$ cat config.mk
export PLATFORM = asap7
export DESIGN_NAME = armleocpu_tlb_sa
export DESIGN_NICKNAME = d
export VERILOG_FILES = /design/src/rtl/armleocpu_tlb_sa.sv
export SDC_FILE = /design/constraint.sdc
export NUM_CORES = 1
export LEC_CHECK = 0
export ABC_AREA = 0
export BUFFER_PORTS_ARGS = -buffer_cell BUFx2_ASAP7_75t_R
export CORE_AREA = 1 1 56.3 45.5
export CORNER = BC
export CTS_CLUSTER_DIAMETER = 5
export DETAILED_ROUTE_END_ITERATION = 12
export DIE_AREA = 0 0 57.3 46.5
export PLACE_DENSITY = 0.66
export SYNTH_ARGS = -nofsm -noshare
export SYNTH_HDL_FRONTEND = slang
export SYNTH_SLANG_ARGS = --single-unit
$ cat constraint.sdc
# times in ps, capacitances in fF
create_clock -name clk -period 525 [get_ports clk]
set_input_delay 26.25 -clock clk [delete_from_list [all_inputs] [get_ports clk]]
set_output_delay 26.25 -clock clk [all_outputs]
set_load 3 [all_outputs]
$ cat src/rtl/armleocpu_tlb_sa.sv
// Set-associative TLB: per-set round-robin replacement, single-cycle lookup,
// per-VPN invalidate, and a sequential whole-table flush (one set per cycle).
module armleocpu_tlb_sa #(
  parameter int ENTRIES_W = 4,
  parameter int WAYS_W    = 1
) (
  input  logic        clk,
  input  logic        rst,
  input  logic        enable,
  input  logic        resolve,
  input  logic [19:0] virtual_address,
  input  logic        write,
  input  logic [19:0] virtual_address_w,
  input  logic [7:0]  accesstag_w,
  input  logic [21:0] phys_w,
  input  logic        invalidate,
  input  logic        invalidate_va,
  output logic        done,
  output logic        miss,
  output logic [7:0]  accesstag_r,
  output logic [21:0] phys_r,
  output logic        busy
);

  localparam int SETS  = 1 << ENTRIES_W;
  localparam int WAYS  = 1 << WAYS_W;
  localparam int TAG_W = 20 - ENTRIES_W;
  // Way index needs at least one bit even for a direct-mapped table
  localparam int WI_W  = (WAYS_W < 1) ? 1 : WAYS_W;

  typedef enum logic {IDLE, FLUSH} state_t;

  state_t                 state_q, state_d;
  logic [ENTRIES_W-1:0]   flush_cnt_q, flush_cnt_d;

  logic                   valid_q  [SETS][WAYS];
  logic [TAG_W-1:0]       tag_q    [SETS][WAYS];
  logic [7:0]             atag_q   [SETS][WAYS];
  logic [21:0]            ppn_q    [SETS][WAYS];
  logic [WI_W-1:0]        victim_q [SETS];

  logic [ENTRIES_W-1:0]   r_set, w_set;
  logic [TAG_W-1:0]       r_tag, w_tag;
  logic                   r_hit;
  logic [7:0]             r_atag;
  logic [21:0]            r_ppn;
  logic [WAYS-1:0]        w_hit_vec;
  logic                   w_match, w_free, w_bump;
  logic [WI_W-1:0]        w_match_way, w_free_way, w_way, victim_nxt;
  logic                   accept;

  assign busy   = (state_q == FLUSH);
  assign accept = resolve && !busy;
  assign r_set  = virtual_address[ENTRIES_W-1:0];
  assign r_tag  = virtual_address[19:ENTRIES_W];
  assign w_set  = virtual_address_w[ENTRIES_W-1:0];
  assign w_tag  = virtual_address_w[19:ENTRIES_W];

  // Lookup: descending scan so the lowest matching way wins
  always_comb begin
    r_hit  = 1'b0;
    r_atag = 8'h00;
    r_ppn  = 22'h0;
    for (int i = WAYS - 1; i >= 0; i--) begin
      if (valid_q[r_set][i] && tag_q[r_set][i] == r_tag) begin
        r_hit  = 1'b1;
        r_atag = atag_q[r_set][i];
        r_ppn  = ppn_q[r_set][i];
      end
    end
  end

  // Fill-way selection: matching way, else lowest invalid way, else victim
  always_comb begin
    w_hit_vec   = '0;
    w_match     = 1'b0;
    w_free      = 1'b0;
    w_match_way = '0;
    w_free_way  = '0;
    for (int i = WAYS - 1; i >= 0; i--) begin
      if (valid_q[w_set][i] && tag_q[w_set][i] == w_tag) begin
        w_hit_vec[i] = 1'b1;
        w_match      = 1'b1;
        w_match_way  = WI_W'(i);
      end
      if (!valid_q[w_set][i]) begin
        w_free     = 1'b1;
        w_free_way = WI_W'(i);
      end
    end
    w_bump     = !w_match && !w_free;
    w_way      = w_match ? w_match_way : (w_free ? w_free_way : victim_q[w_set]);
    victim_nxt = (WAYS_W == 0) ? '0 : victim_q[w_set] + 1'b1;
  end

  // Flush FSM next-state: sweep sets 0..SETS-1, counter wraps on exit
  always_comb begin
    state_d     = state_q;
    flush_cnt_d = flush_cnt_q;
    case (state_q)
      IDLE: begin
        if (invalidate) begin
          state_d     = FLUSH;
          flush_cnt_d = '0;
        end
      end
      FLUSH: begin
        flush_cnt_d = flush_cnt_q + 1'b1;
        if (flush_cnt_q == ENTRIES_W'(SETS - 1)) state_d = IDLE;
      end
      default: state_d = FLUSH;
    endcase
  end

  // FSM state register; reset (re)starts a flush from set 0
  always_ff @(posedge clk) begin
    if (rst) begin
      state_q     <= FLUSH;
      flush_cnt_q <= '0;
    end else begin
      state_q     <= state_d;
      flush_cnt_q <= flush_cnt_d;
    end
  end

  // Table update: flush > invalidate > invalidate_va > write
  always_ff @(posedge clk) begin
    if (!rst) begin
      if (state_q == FLUSH) begin
        for (int i = 0; i < WAYS; i++) valid_q[flush_cnt_q][i] <= 1'b0;
        victim_q[flush_cnt_q] <= '0;
      end else if (invalidate) begin
        // flush begins next cycle; nothing else lands this cycle
      end else if (invalidate_va) begin
        for (int i = 0; i < WAYS; i++)
          if (w_hit_vec[i]) valid_q[w_set][i] <= 1'b0;
      end else if (write) begin
        valid_q[w_set][w_way] <= 1'b1;
        tag_q[w_set][w_way]   <= w_tag;
        atag_q[w_set][w_way]  <= accesstag_w;
        ppn_q[w_set][w_way]   <= phys_w;
        if (w_bump) victim_q[w_set] <= victim_nxt;
      end
    end
  end

  // Lookup response register: one-cycle done pulse with result
  always_ff @(posedge clk) begin
    if (rst) begin
      done        <= 1'b0;
      miss        <= 1'b0;
      accesstag_r <= 8'h00;
      phys_r      <= 22'h0;
    end else begin
      done <= accept;
      if (accept) begin
        if (!enable) begin
          miss        <= 1'b0;
          accesstag_r <= 8'h00;
          phys_r      <= {2'b00, virtual_address};
        end else begin
          miss        <= !r_hit;
          accesstag_r <= r_atag;
          phys_r      <= r_ppn;
        end
      end
    end
  end

endmodule

==> results of run 1 <==
worst paths after layout:
kind	to	depth (start not counted)	slack (ps)
setup / recovery	ppn_q[1][2]	12	68
hold / removal	phys_r[8]	6	17
setup reg to reg	ppn_q[1][2]	12	68
hold reg to reg	atag_q[14][4]	1	35
layout by cell type (no fill, tap or decap), drive strengths merged:
master / instances
AND2: 426
AO211: 20
DFFHQN: 1557
NAND2: 1754
OR5: 19
INV: 891
NOR3: 10
CKINVDC: 24
NOR2: 406
OR3: 387
AND5: 36
AOI21: 39
OA33: 19
BUF: 1118
NAND3: 27
OAI21: 157
AOI211: 14
OA22: 3
AO22: 2
OA221: 3
AOI221: 1
AO21: 907
AO33: 5
AND4: 44
OA222: 1
OA21: 1041
OAI22: 7
AO221: 11
AO32: 21
AO31: 8
XNOR2: 24
OR4: 55
AOI22: 19
XOR2: 1
OA211: 875
AND3: 211
OR2: 112
OA31: 27
worst min-delay path, stage by stage:
cell,delay [ps]
BUFx2,10
BUFx2,19
BUFx2,19
OR2x2,16
OA31x2,17
OA21x2,17
where the power goes:
part	switching (W)	internal, W	total [W]
Sequential	0.0000139	0.00450	0.00452
Combinational	0.000644	0.000455	0.00110
Clock	0.00249	0.00610	0.00859
metal layers:
| layer | vias up | track usage (%) | wire length (um) |
|---|---|---|---|
| M1 | 33950 | - | - |
| M2 | 52810 | 39.07 | 13190 |
| M3 | 8331 | 30.10 | 16440 |
| M4 | 1002 | 6.692 | 6398 |
| M5 | 47 | 3.623 | 1317 |
| M6 | 3 | 0.01849 | 46 |
| M7 | - | 0.03731 | 9 |
cell families (layout without fill, tap and decap cells):
kind of cell / count (synthesis) / after routing / share of synthesized area [%]
AO/OA/AOI/OAI: 3180 / 3180 / 27.85
XOR/XNOR: 25 / 25 / 0.3298
buffers and inverters: 1789 / 2033 / 8.904
flip-flops: 1557 / 1557 / 37.35
AND/OR/NAND/NOR: 3487 / 3487 / 25.57
area by class of cell:
cell class	count	area [um2]	share of cell area [%]
clock inverter	94	15.24	1.125
multi-input combinational	6692	654.0	48.28
sequential	1557	454.0	33.52
tap	494	14.41	1.063
timing repair buffer	841	76.46	5.644
inverter	821	36.04	2.661
clock buffer	277	104.4	7.708
registers in the layout (all words and copies together) (netlist names):
name	flops
busy	1
atag_q	256
phys_r	22
accesstag_r	8
miss	1
victim_q	16
tag_q	512
ppn_q	704
done	1
flush_cnt_q	4
valid_q	32
metrics by stage:
stage | setup WS, ps | instances | hold WS, ps
2_1_floorplan | 124.9 | 10040 | 34.02
3_3_place_gp | 29.47 | 10080 | 34.76
3_5_place_dp | 29.03 | 10080 | 35.00
4_1_cts | 90.59 | 10780 | 0.1829
5_1_grt | 70.68 | 10780 | 11.78
6_report | 68.40 | 10780 | 17.28
==> flow_summary.toml, run 1 <==
[status]
status = "completed"

[synthesis]
synthFlopType = "DFFHQNx1"
syn_nets = 10120
synthTopCellsByCount = "1754 x NAND2x1, 1557 x DFFHQNx1, 1041 x OA21x2, 907 x AO21x1, 890 x BUFx2"
ys_async_sr_fraction_pct = 0
synth_cells = 10040
ys_warn_count = 1
yosys_register_bits = 1557
synthTopCellsByArea = "DFFHQNx1 37%, NAND2x1 13%, OA21x2 8.7%"
yosysSeqAreaShare_pct = 37.35
synth_area_per_cell_um2 = 0.1211
syn_area_um2 = 1216
yosysTopAreaCellShare_pct = 37.35
ys_types = 43
synth.most_common_cell = "NAND2x1"
yosys.area.top_type = "DFFHQNx1"

[placed_design]
place_hpwl_mm = 24.24
globalplace.congestion = 0.6415
dpl_cell_area_um2 = 1211
port_buffers = 109

[clock_tree]
clkLatencyLatePin_ps = 103
cts_htree_levels = 4
cts.sinks = 1557
postCtsSetupRepairBufs = 0
clockRootBuffer = "BUFx16f"
cts_resized = 0
clk_path_buf_depth = 4
cts_buffers = 207
clk_pin_slew_ps = 11
holdBufCountCts = 328
cts_tree = "built"

[worst_setup_path]
critPathArrivalTime_ps = 543
max_stage_delay_ps = 48
start_kind = "flip-flop"
crit_chain = "NAND2x1, OA21x2, AOI211x1, OA211x2, OR5x1, OR5x1, OR4x1, NAND2x1, OR3x4, BUFx3, OA21x2, BUFx2"
required_ps = 612
crit_type = "flip-flop to flip-flop"
path_max_fanout = 23
rr_startpoint = "tag_q[3][19]"
crit_path_top_delay_cell = "NAND2x1"
crit_start = "tag_q[3][19]"
crit_buf_inv = 2
crit_family = "simple AND/OR/NAND/NOR gates"
cp-end-kind = "flip-flop"

[power_and_ir_drop]
p_leak_nw = 1014
pwr_density_cell_nw_per_um2 = 10490
irDropWorstVdd_uv = 5494
p_total_w = 0.01420

[routing]
drt_iter0_markers = 2533
drt_wl_total_mm = 37.40
vias = 96140
first_pass_iters = 5
drt-wirelength-per-cell_um = 3.471
drc = 0
vias_per_cell = 8.922
drtAntennaViolNets = 0

[min_path]
hp-start = "virtual_address[8]"
hp-class = "input pin to flip-flop"

[cells_and_area]
drive_gt1_share_pct = 36.97
area_growth_pct = 11.43
final_util_pct = 55.38
diodes = 0
final_nets = 10200
fillers = 12190
final_area_um2 = 1355

[floorplanning]
rows = 164
core_area_um2 = 2446
die_w_um = 57.30
dieArea_um2 = 2664
start_util_pct = 49.69
die_h_um = 46.50
io_pins = 110

[global_routing]
grt_pass1_vias = 80540
grt_overflow = 0
grt_max_degree = 123
grt_first_pass_wirelength_mm = 52.23
grt_use_total_pct = 16.18

[sta]
max-slew-margin-rel_pct = 16.92
fmax_mhz = 2190
setup_viol = 0
period_minus_slack_ps = 456.6
fin_skew_ps = 12.46
period_share_pct = 86.97
final.setup.tns_ps = 0
tightest_slew_ps = 265.8
finalHoldViolations = 0
slew_viol_final = 0
rsz0062_at_grt = "false"

[job]
max_cap_violations = 0
(Power assumes the default switching activity.)
==> run 2, diff against run 1 <==
- CELL_PAD_IN_SITES_DETAIL_PLACEMENT: default -> 1
- CELL_PAD_IN_SITES_GLOBAL_PLACEMENT: default -> 1
- CORE_AREA: 1 1 56.3 45.5 -> 1 1 48.2 53.1
- DIE_AREA: 0 0 57.3 46.5 -> 0 0 49.2 54.1
- PLACE_DENSITY: 0.66 -> 0.79
- SLEW_MARGIN: default -> 10
==> flow_summary.toml, run 2 (synthesis results as in run 1) <==
[global_routing]
grt_overflow = 0
grt_use_total_pct = 16.93
grt_first_pass_wirelength_mm = 55.20
grt_max_degree = 125
grt_pass1_vias = 87290

[routing]
vias = 96750
first_pass_iters = 7
drt_wl_total_mm = 38.99
drt-wirelength-per-cell_um = 3.616
drc = 0
drt_iter0_markers = 2348
drtAntennaViolNets = 0
dr_wl_m3_mm = 19.60
drt-m2-wl_mm = 12.68
m4_length_mm = 5.363
vias_per_cell = 8.973

[worst_setup_path]
required_ps = 611
max_stage_delay_ps = 49
crit_type = "input pin to flip-flop"
crit_chain = "BUFx2, BUFx8, BUFx6f, OA211x2, AO21x1, AO32x1, OR4x1, OR5x1, OR4x1, NAND2x1, OR3x4, BUFx6f, OA21x2, BUFx2"
start_kind = "input pin"
crit_buf_inv = 5
crit_family = "simple AND/OR/NAND/NOR gates"
path_max_fanout = 51
critPathArrivalTime_ps = 542
crit_path_top_delay_cell = "NAND2x1"
cp-end-kind = "flip-flop"

[placed_design]
place_hpwl_mm = 24.45
globalplace.congestion = 0.6572
port_buffers = 109
dp.cells = 10040

[power_and_ir_drop]
p_comb_share_pct = 7.3
p_clk_share_pct = 62.6
p_leak_nw = 1023
p_int_w = 0.01173
power.net_switching_w = 0.003257
seqPwrFrac_pct = 30.1
irDropWorstVdd_uv = 5512
p_total_w = 0.01499
switching_share_pct = 21.73
pwr_density_cell_nw_per_um2 = 10970

[cells_and_area]
largest_register_ff_count = 704
final_nets = 10200
finalNonFillerCells = 10780
drive_gt1_share_pct = 37.10
regMostFlops = "ppn_q"
reg.largest.list = "ppn_q (704), tag_q (512), atag_q (256)"
area_growth_pct = 12.37
layout_commonest_cell = "NAND2x1"
diodes = 0
final_util_pct = 55.89
layout_common_cells = "1754 x NAND2x1, 1557 x DFFHQNx1, 1041 x OA21x2"

[clock_tree]
clk_pin_slew_ps = 11
cts.sinks = 1557
clkLatencyLatePin_ps = 105
cts_htree_levels = 4
cts_buffers = 222
cts_tree = "built"
clockRootBuffer = "BUFx16f"
clk_path_buf_depth = 4

[sta]
period_share_pct = 86.87
fmax_mhz = 2193
tightest_slew_ps = 304.8
period_minus_slack_ps = 456.1
slew_viol_final = 0
max-slew-margin-rel_pct = 4.744
final.setup.tns_ps = 0
rsz0062_at_grt = "false"
finalHoldViolations = 0
setup_viol = 0
whs_ps = 17.16
fin_skew_ps = 14.10

[job]
max_cap_violations = 0

[floorplanning]
rows = 192
die_w_um = 49.20
die_h_um = 54.10
core_area_um2 = 2444
dieArea_um2 = 2662
io_pins = 110
start_util_pct = 49.74

[min_path]
hp-class = "input pin to flip-flop"

[status]
status = "completed"
-- run 2: cell types whose count changed in the layout (fill, tap and decap cells not counted), sizes merged --
cell,delta
INV,+3
CKINVDC,+4
BUF,+12
-- run 2: layer usage --
layer | global-route usage (%) | share of wire [%]
M2 | 36.78 | 33
M3 | 36.46 | 50
M4 | 5.027 | 14
M5 | 3.693 | 3.2
M6 | 0.05981 | 0.11
M7 | 0.2051 | 0.15
-- run 2: power by group through the flow --
| stage | logic, W | clock network, W | registers, W |
|---|---|---|---|
| finish | 0.00109 | 0.00938 | 0.00452 |
| global route | 0.00111 | 0.00958 | 0.00451 |
| CTS | 0.00106 | 0.00938 | 0.00452 |
| detailed placement | 0.00101 | 0 | 0.00465 |
| global placement | 0.00100 | 0 | 0.00465 |
| floorplan | 0.000840 | 0 | 0.00465 |
-- run 2: path summary, 6_finish.rpt --
kind	cells after the start	from	slack [ps]	to
worst max register to register	13	tag_q[14][11]	70	tag_q[7][10]
worst max-delay path	14	virtual_address_w[1]	69	ppn_q[15][16]
worst min-delay path	6	phys_w[8]	17	ppn_q[10][8]
worst min register to register	1	ppn_q[14][8]	36	ppn_q[14][8]
-- run 2: worst min-delay path, cell delays in order --
cell and delay, ps:
BUFx2 13, BUFx2 14, BUFx2 12, BUFx2 29, AND3x1 22, AO21x1 12
-- run 2: cell type report --
class / count / area, um2
repair buffers: 826 / 74.80
inverters: 821 / 36.04
clock inverters: 101 / 17.23
fillers: 16460 / 1078
clock buffers: 304 / 115.6
well taps: 481 / 14.03
flip-flops and latches: 1557 / 454.0
multi-input cells: 6692 / 654.2
-- run 2: metrics by stage --
step,area (um2),worst slack [ps]
after global placement,1209,19.07
after detailed placement,1209,20.57
after CTS,1366,80.03
final,1366,68.95
after global routing,1366,65.21
after floorplan,1216,124.9
-- run 2: timing repair --
item / 4_1_cts / 5_1_grt
hold endpoints to repair: 1318 / 0
hold buffers: 332 / 0
setup buffers: 0 / 0
resized for setup: 0 / 0
==> run 3, diff against run 2 <==
- BUFFER_PORTS_ARGS: -buffer_cell BUFx2_ASAP7_75t_R -> -buffer_cell BUFx4_ASAP7_75t_R
==> flow_summary.toml, run 3 (synthesis results as in run 1) <==
[cells_and_area]
diodes = 0
final_area_um2 = 1358
register_area_um2 = 454.0
regMostFlops = "ppn_q"
multi_input_area_um2 = 654.1
fillers = 16350
reg.largest.list = "ppn_q (704), tag_q (512), atag_q (256)"
final_nets = 10120
drive_gt1_share_pct = 36.53
largest_register_ff_count = 704
layout_common_cells = "1754 x NAND2x1, 1557 x DFFHQNx1, 1041 x OA21x2"
area_growth_pct = 11.68
layout_commonest_cell = "NAND2x1"

[clock_tree]
cts_tree = "built"
clkLatencyLatePin_ps = 107
clk_path_buf_depth = 4
clockRootBuffer = "BUFx16f"
cts_buffers = 217
cts_htree_levels = 4
cts.sinks = 1557
clk_pin_slew_ps = 10
postCtsSetupRepairBufs = 0

[routing]
drt_wl_total_mm = 38.49
drt-m2-wl_mm = 12.67
drt_iter0_markers = 2238
dr_wl_m3_mm = 19.42
drt-wirelength-per-cell_um = 3.600
vias_per_cell = 8.975
drc = 0
first_pass_iters = 6
vias = 95950
m4_length_mm = 5.147
drtAntennaViolNets = 0
top_layer_used = "M7"

[worst_setup_path]
path_max_fanout = 31
crit_type = "flip-flop to flip-flop"
required_ps = 616
ff2ff_path_depth = 13
start_kind = "flip-flop"
critPathArrivalTime_ps = 549
cp-end-kind = "flip-flop"

[power_and_ir_drop]
seqPwrFrac_pct = 30.8
p_clk_share_pct = 61.8
p_leak_nw = 1017
p_comb_share_pct = 7.4
irDropWorstVdd_uv = 5277
p_int_w = 0.01146
switching_share_pct = 21.86
pwr_density_cell_nw_per_um2 = 10800
power.net_switching_w = 0.003204

[min_path]
hp-class = "input pin to flip-flop"
whs_path_depth = 5

[sta]
period_share_pct = 87.25
period_minus_slack_ps = 458.1
final.setup.tns_ps = 0
fmax_mhz = 2183
max-slew-margin-rel_pct = -22.24
rsz0062_at_grt = "false"
layout_setup_ws_ps = 66.92
setup_viol = 0
tightest_slew_ps = 391.2
slew_viol_final = 70
fin_skew_ps = 14.96
finalHoldViolations = 0

[global_routing]
grt_pass1_vias = 85770
grt_max_degree = 135
grt_overflow = 0
grt_first_pass_wirelength_mm = 54.34
grt_use_total_pct = 16.69

[floorplanning]
rows = 192
io_pins = 110
die_w_um = 49.20
die_h_um = 54.10
start_util_pct = 49.74
dieArea_um2 = 2662
core_area_um2 = 2444

[placed_design]
dpl_cell_area_um2 = 1210
globalplace.congestion = 0.6321
place_hpwl_mm = 24.50
pre_cts_ws_ps = 20.19
port_buffers = 109

[job]
max_cap_violations = 0

[status]
status = "finished, violations left"
violations = "max-slew violations"
-- run 3: per-stage QoR --
stage          std cells  hold slack, ps  util (%)  total power [W]
6_report           10690           13.59     55.55          0.01466
5_1_grt            10690           10.65     55.55          0.01487
4_1_cts            10690         0.03161     55.54          0.01464
3_5_place_dp       10030           35.00     49.49         0.005662
3_3_place_gp       10030           34.66     49.49         0.005657
2_1_floorplan      10040           34.02         -         0.005487
-- run 3: repair_timing --
item | 4_1_cts | 5_1_grt
resized for setup | 0 | 0
setup endpoints to repair | 0 | 0
hold buffers | 269 | 0
endpoints found under the hold margin | 1257 | 0
-- run 3: cell type report --
type | count | area share, %
inverter | 821 | 2.655
timing repair buffer | 750 | 5.248
tap | 481 | 1.033
clock buffer | 291 | 8.164
multi-input combinational | 6692 | 48.19
sequential | 1557 | 33.44
clock inverter | 99 | 1.269
-- run 3: path summary, 6_finish.rpt --
check / slack, ps / end / from
worst max-delay path: 67 / ppn_q[9][8] / tag_q[5][2]
worst min-delay path: 14 / atag_q[11][8] / accesstag_w[0]
worst max register to register: 67 / ppn_q[9][8] / tag_q[5][2]
worst min register to register: 35 / ppn_q[14][13] / ppn_q[14][13]
-- run 3: power groups by stage --
stage	clock (W)	sequential (W)	combinational (W)
finish	0.00906	0.00452	0.00108
detailed placement	0	0.00465	0.00101
floorplan	0	0.00465	0.000840
global placement	0	0.00465	0.00101
global route	0.00926	0.00451	0.00110
CTS	0.00907	0.00452	0.00106
-- run 3: critical path, stage by stage, from the launching register on --
cell and delay, ps:
DFFHQNx1 54, NOR2x1 17, AO21x1 18, AO21x1 18, AO32x1 27, OR5x1 34, OR4x1 27, OR5x1 42
OA21x2 39, OR3x4 55, BUFx6f 26, NAND2x1 19, OA21x2 18, BUFx2 13
-- run 3: routing by layer --
metal	global-route usage [%]	vias to the layer above
M2	36.48	54300
M7	0	-
M1	-	33800
M6	0	6
M5	3.503	26
M3	36.14	6894
M4	4.747	926
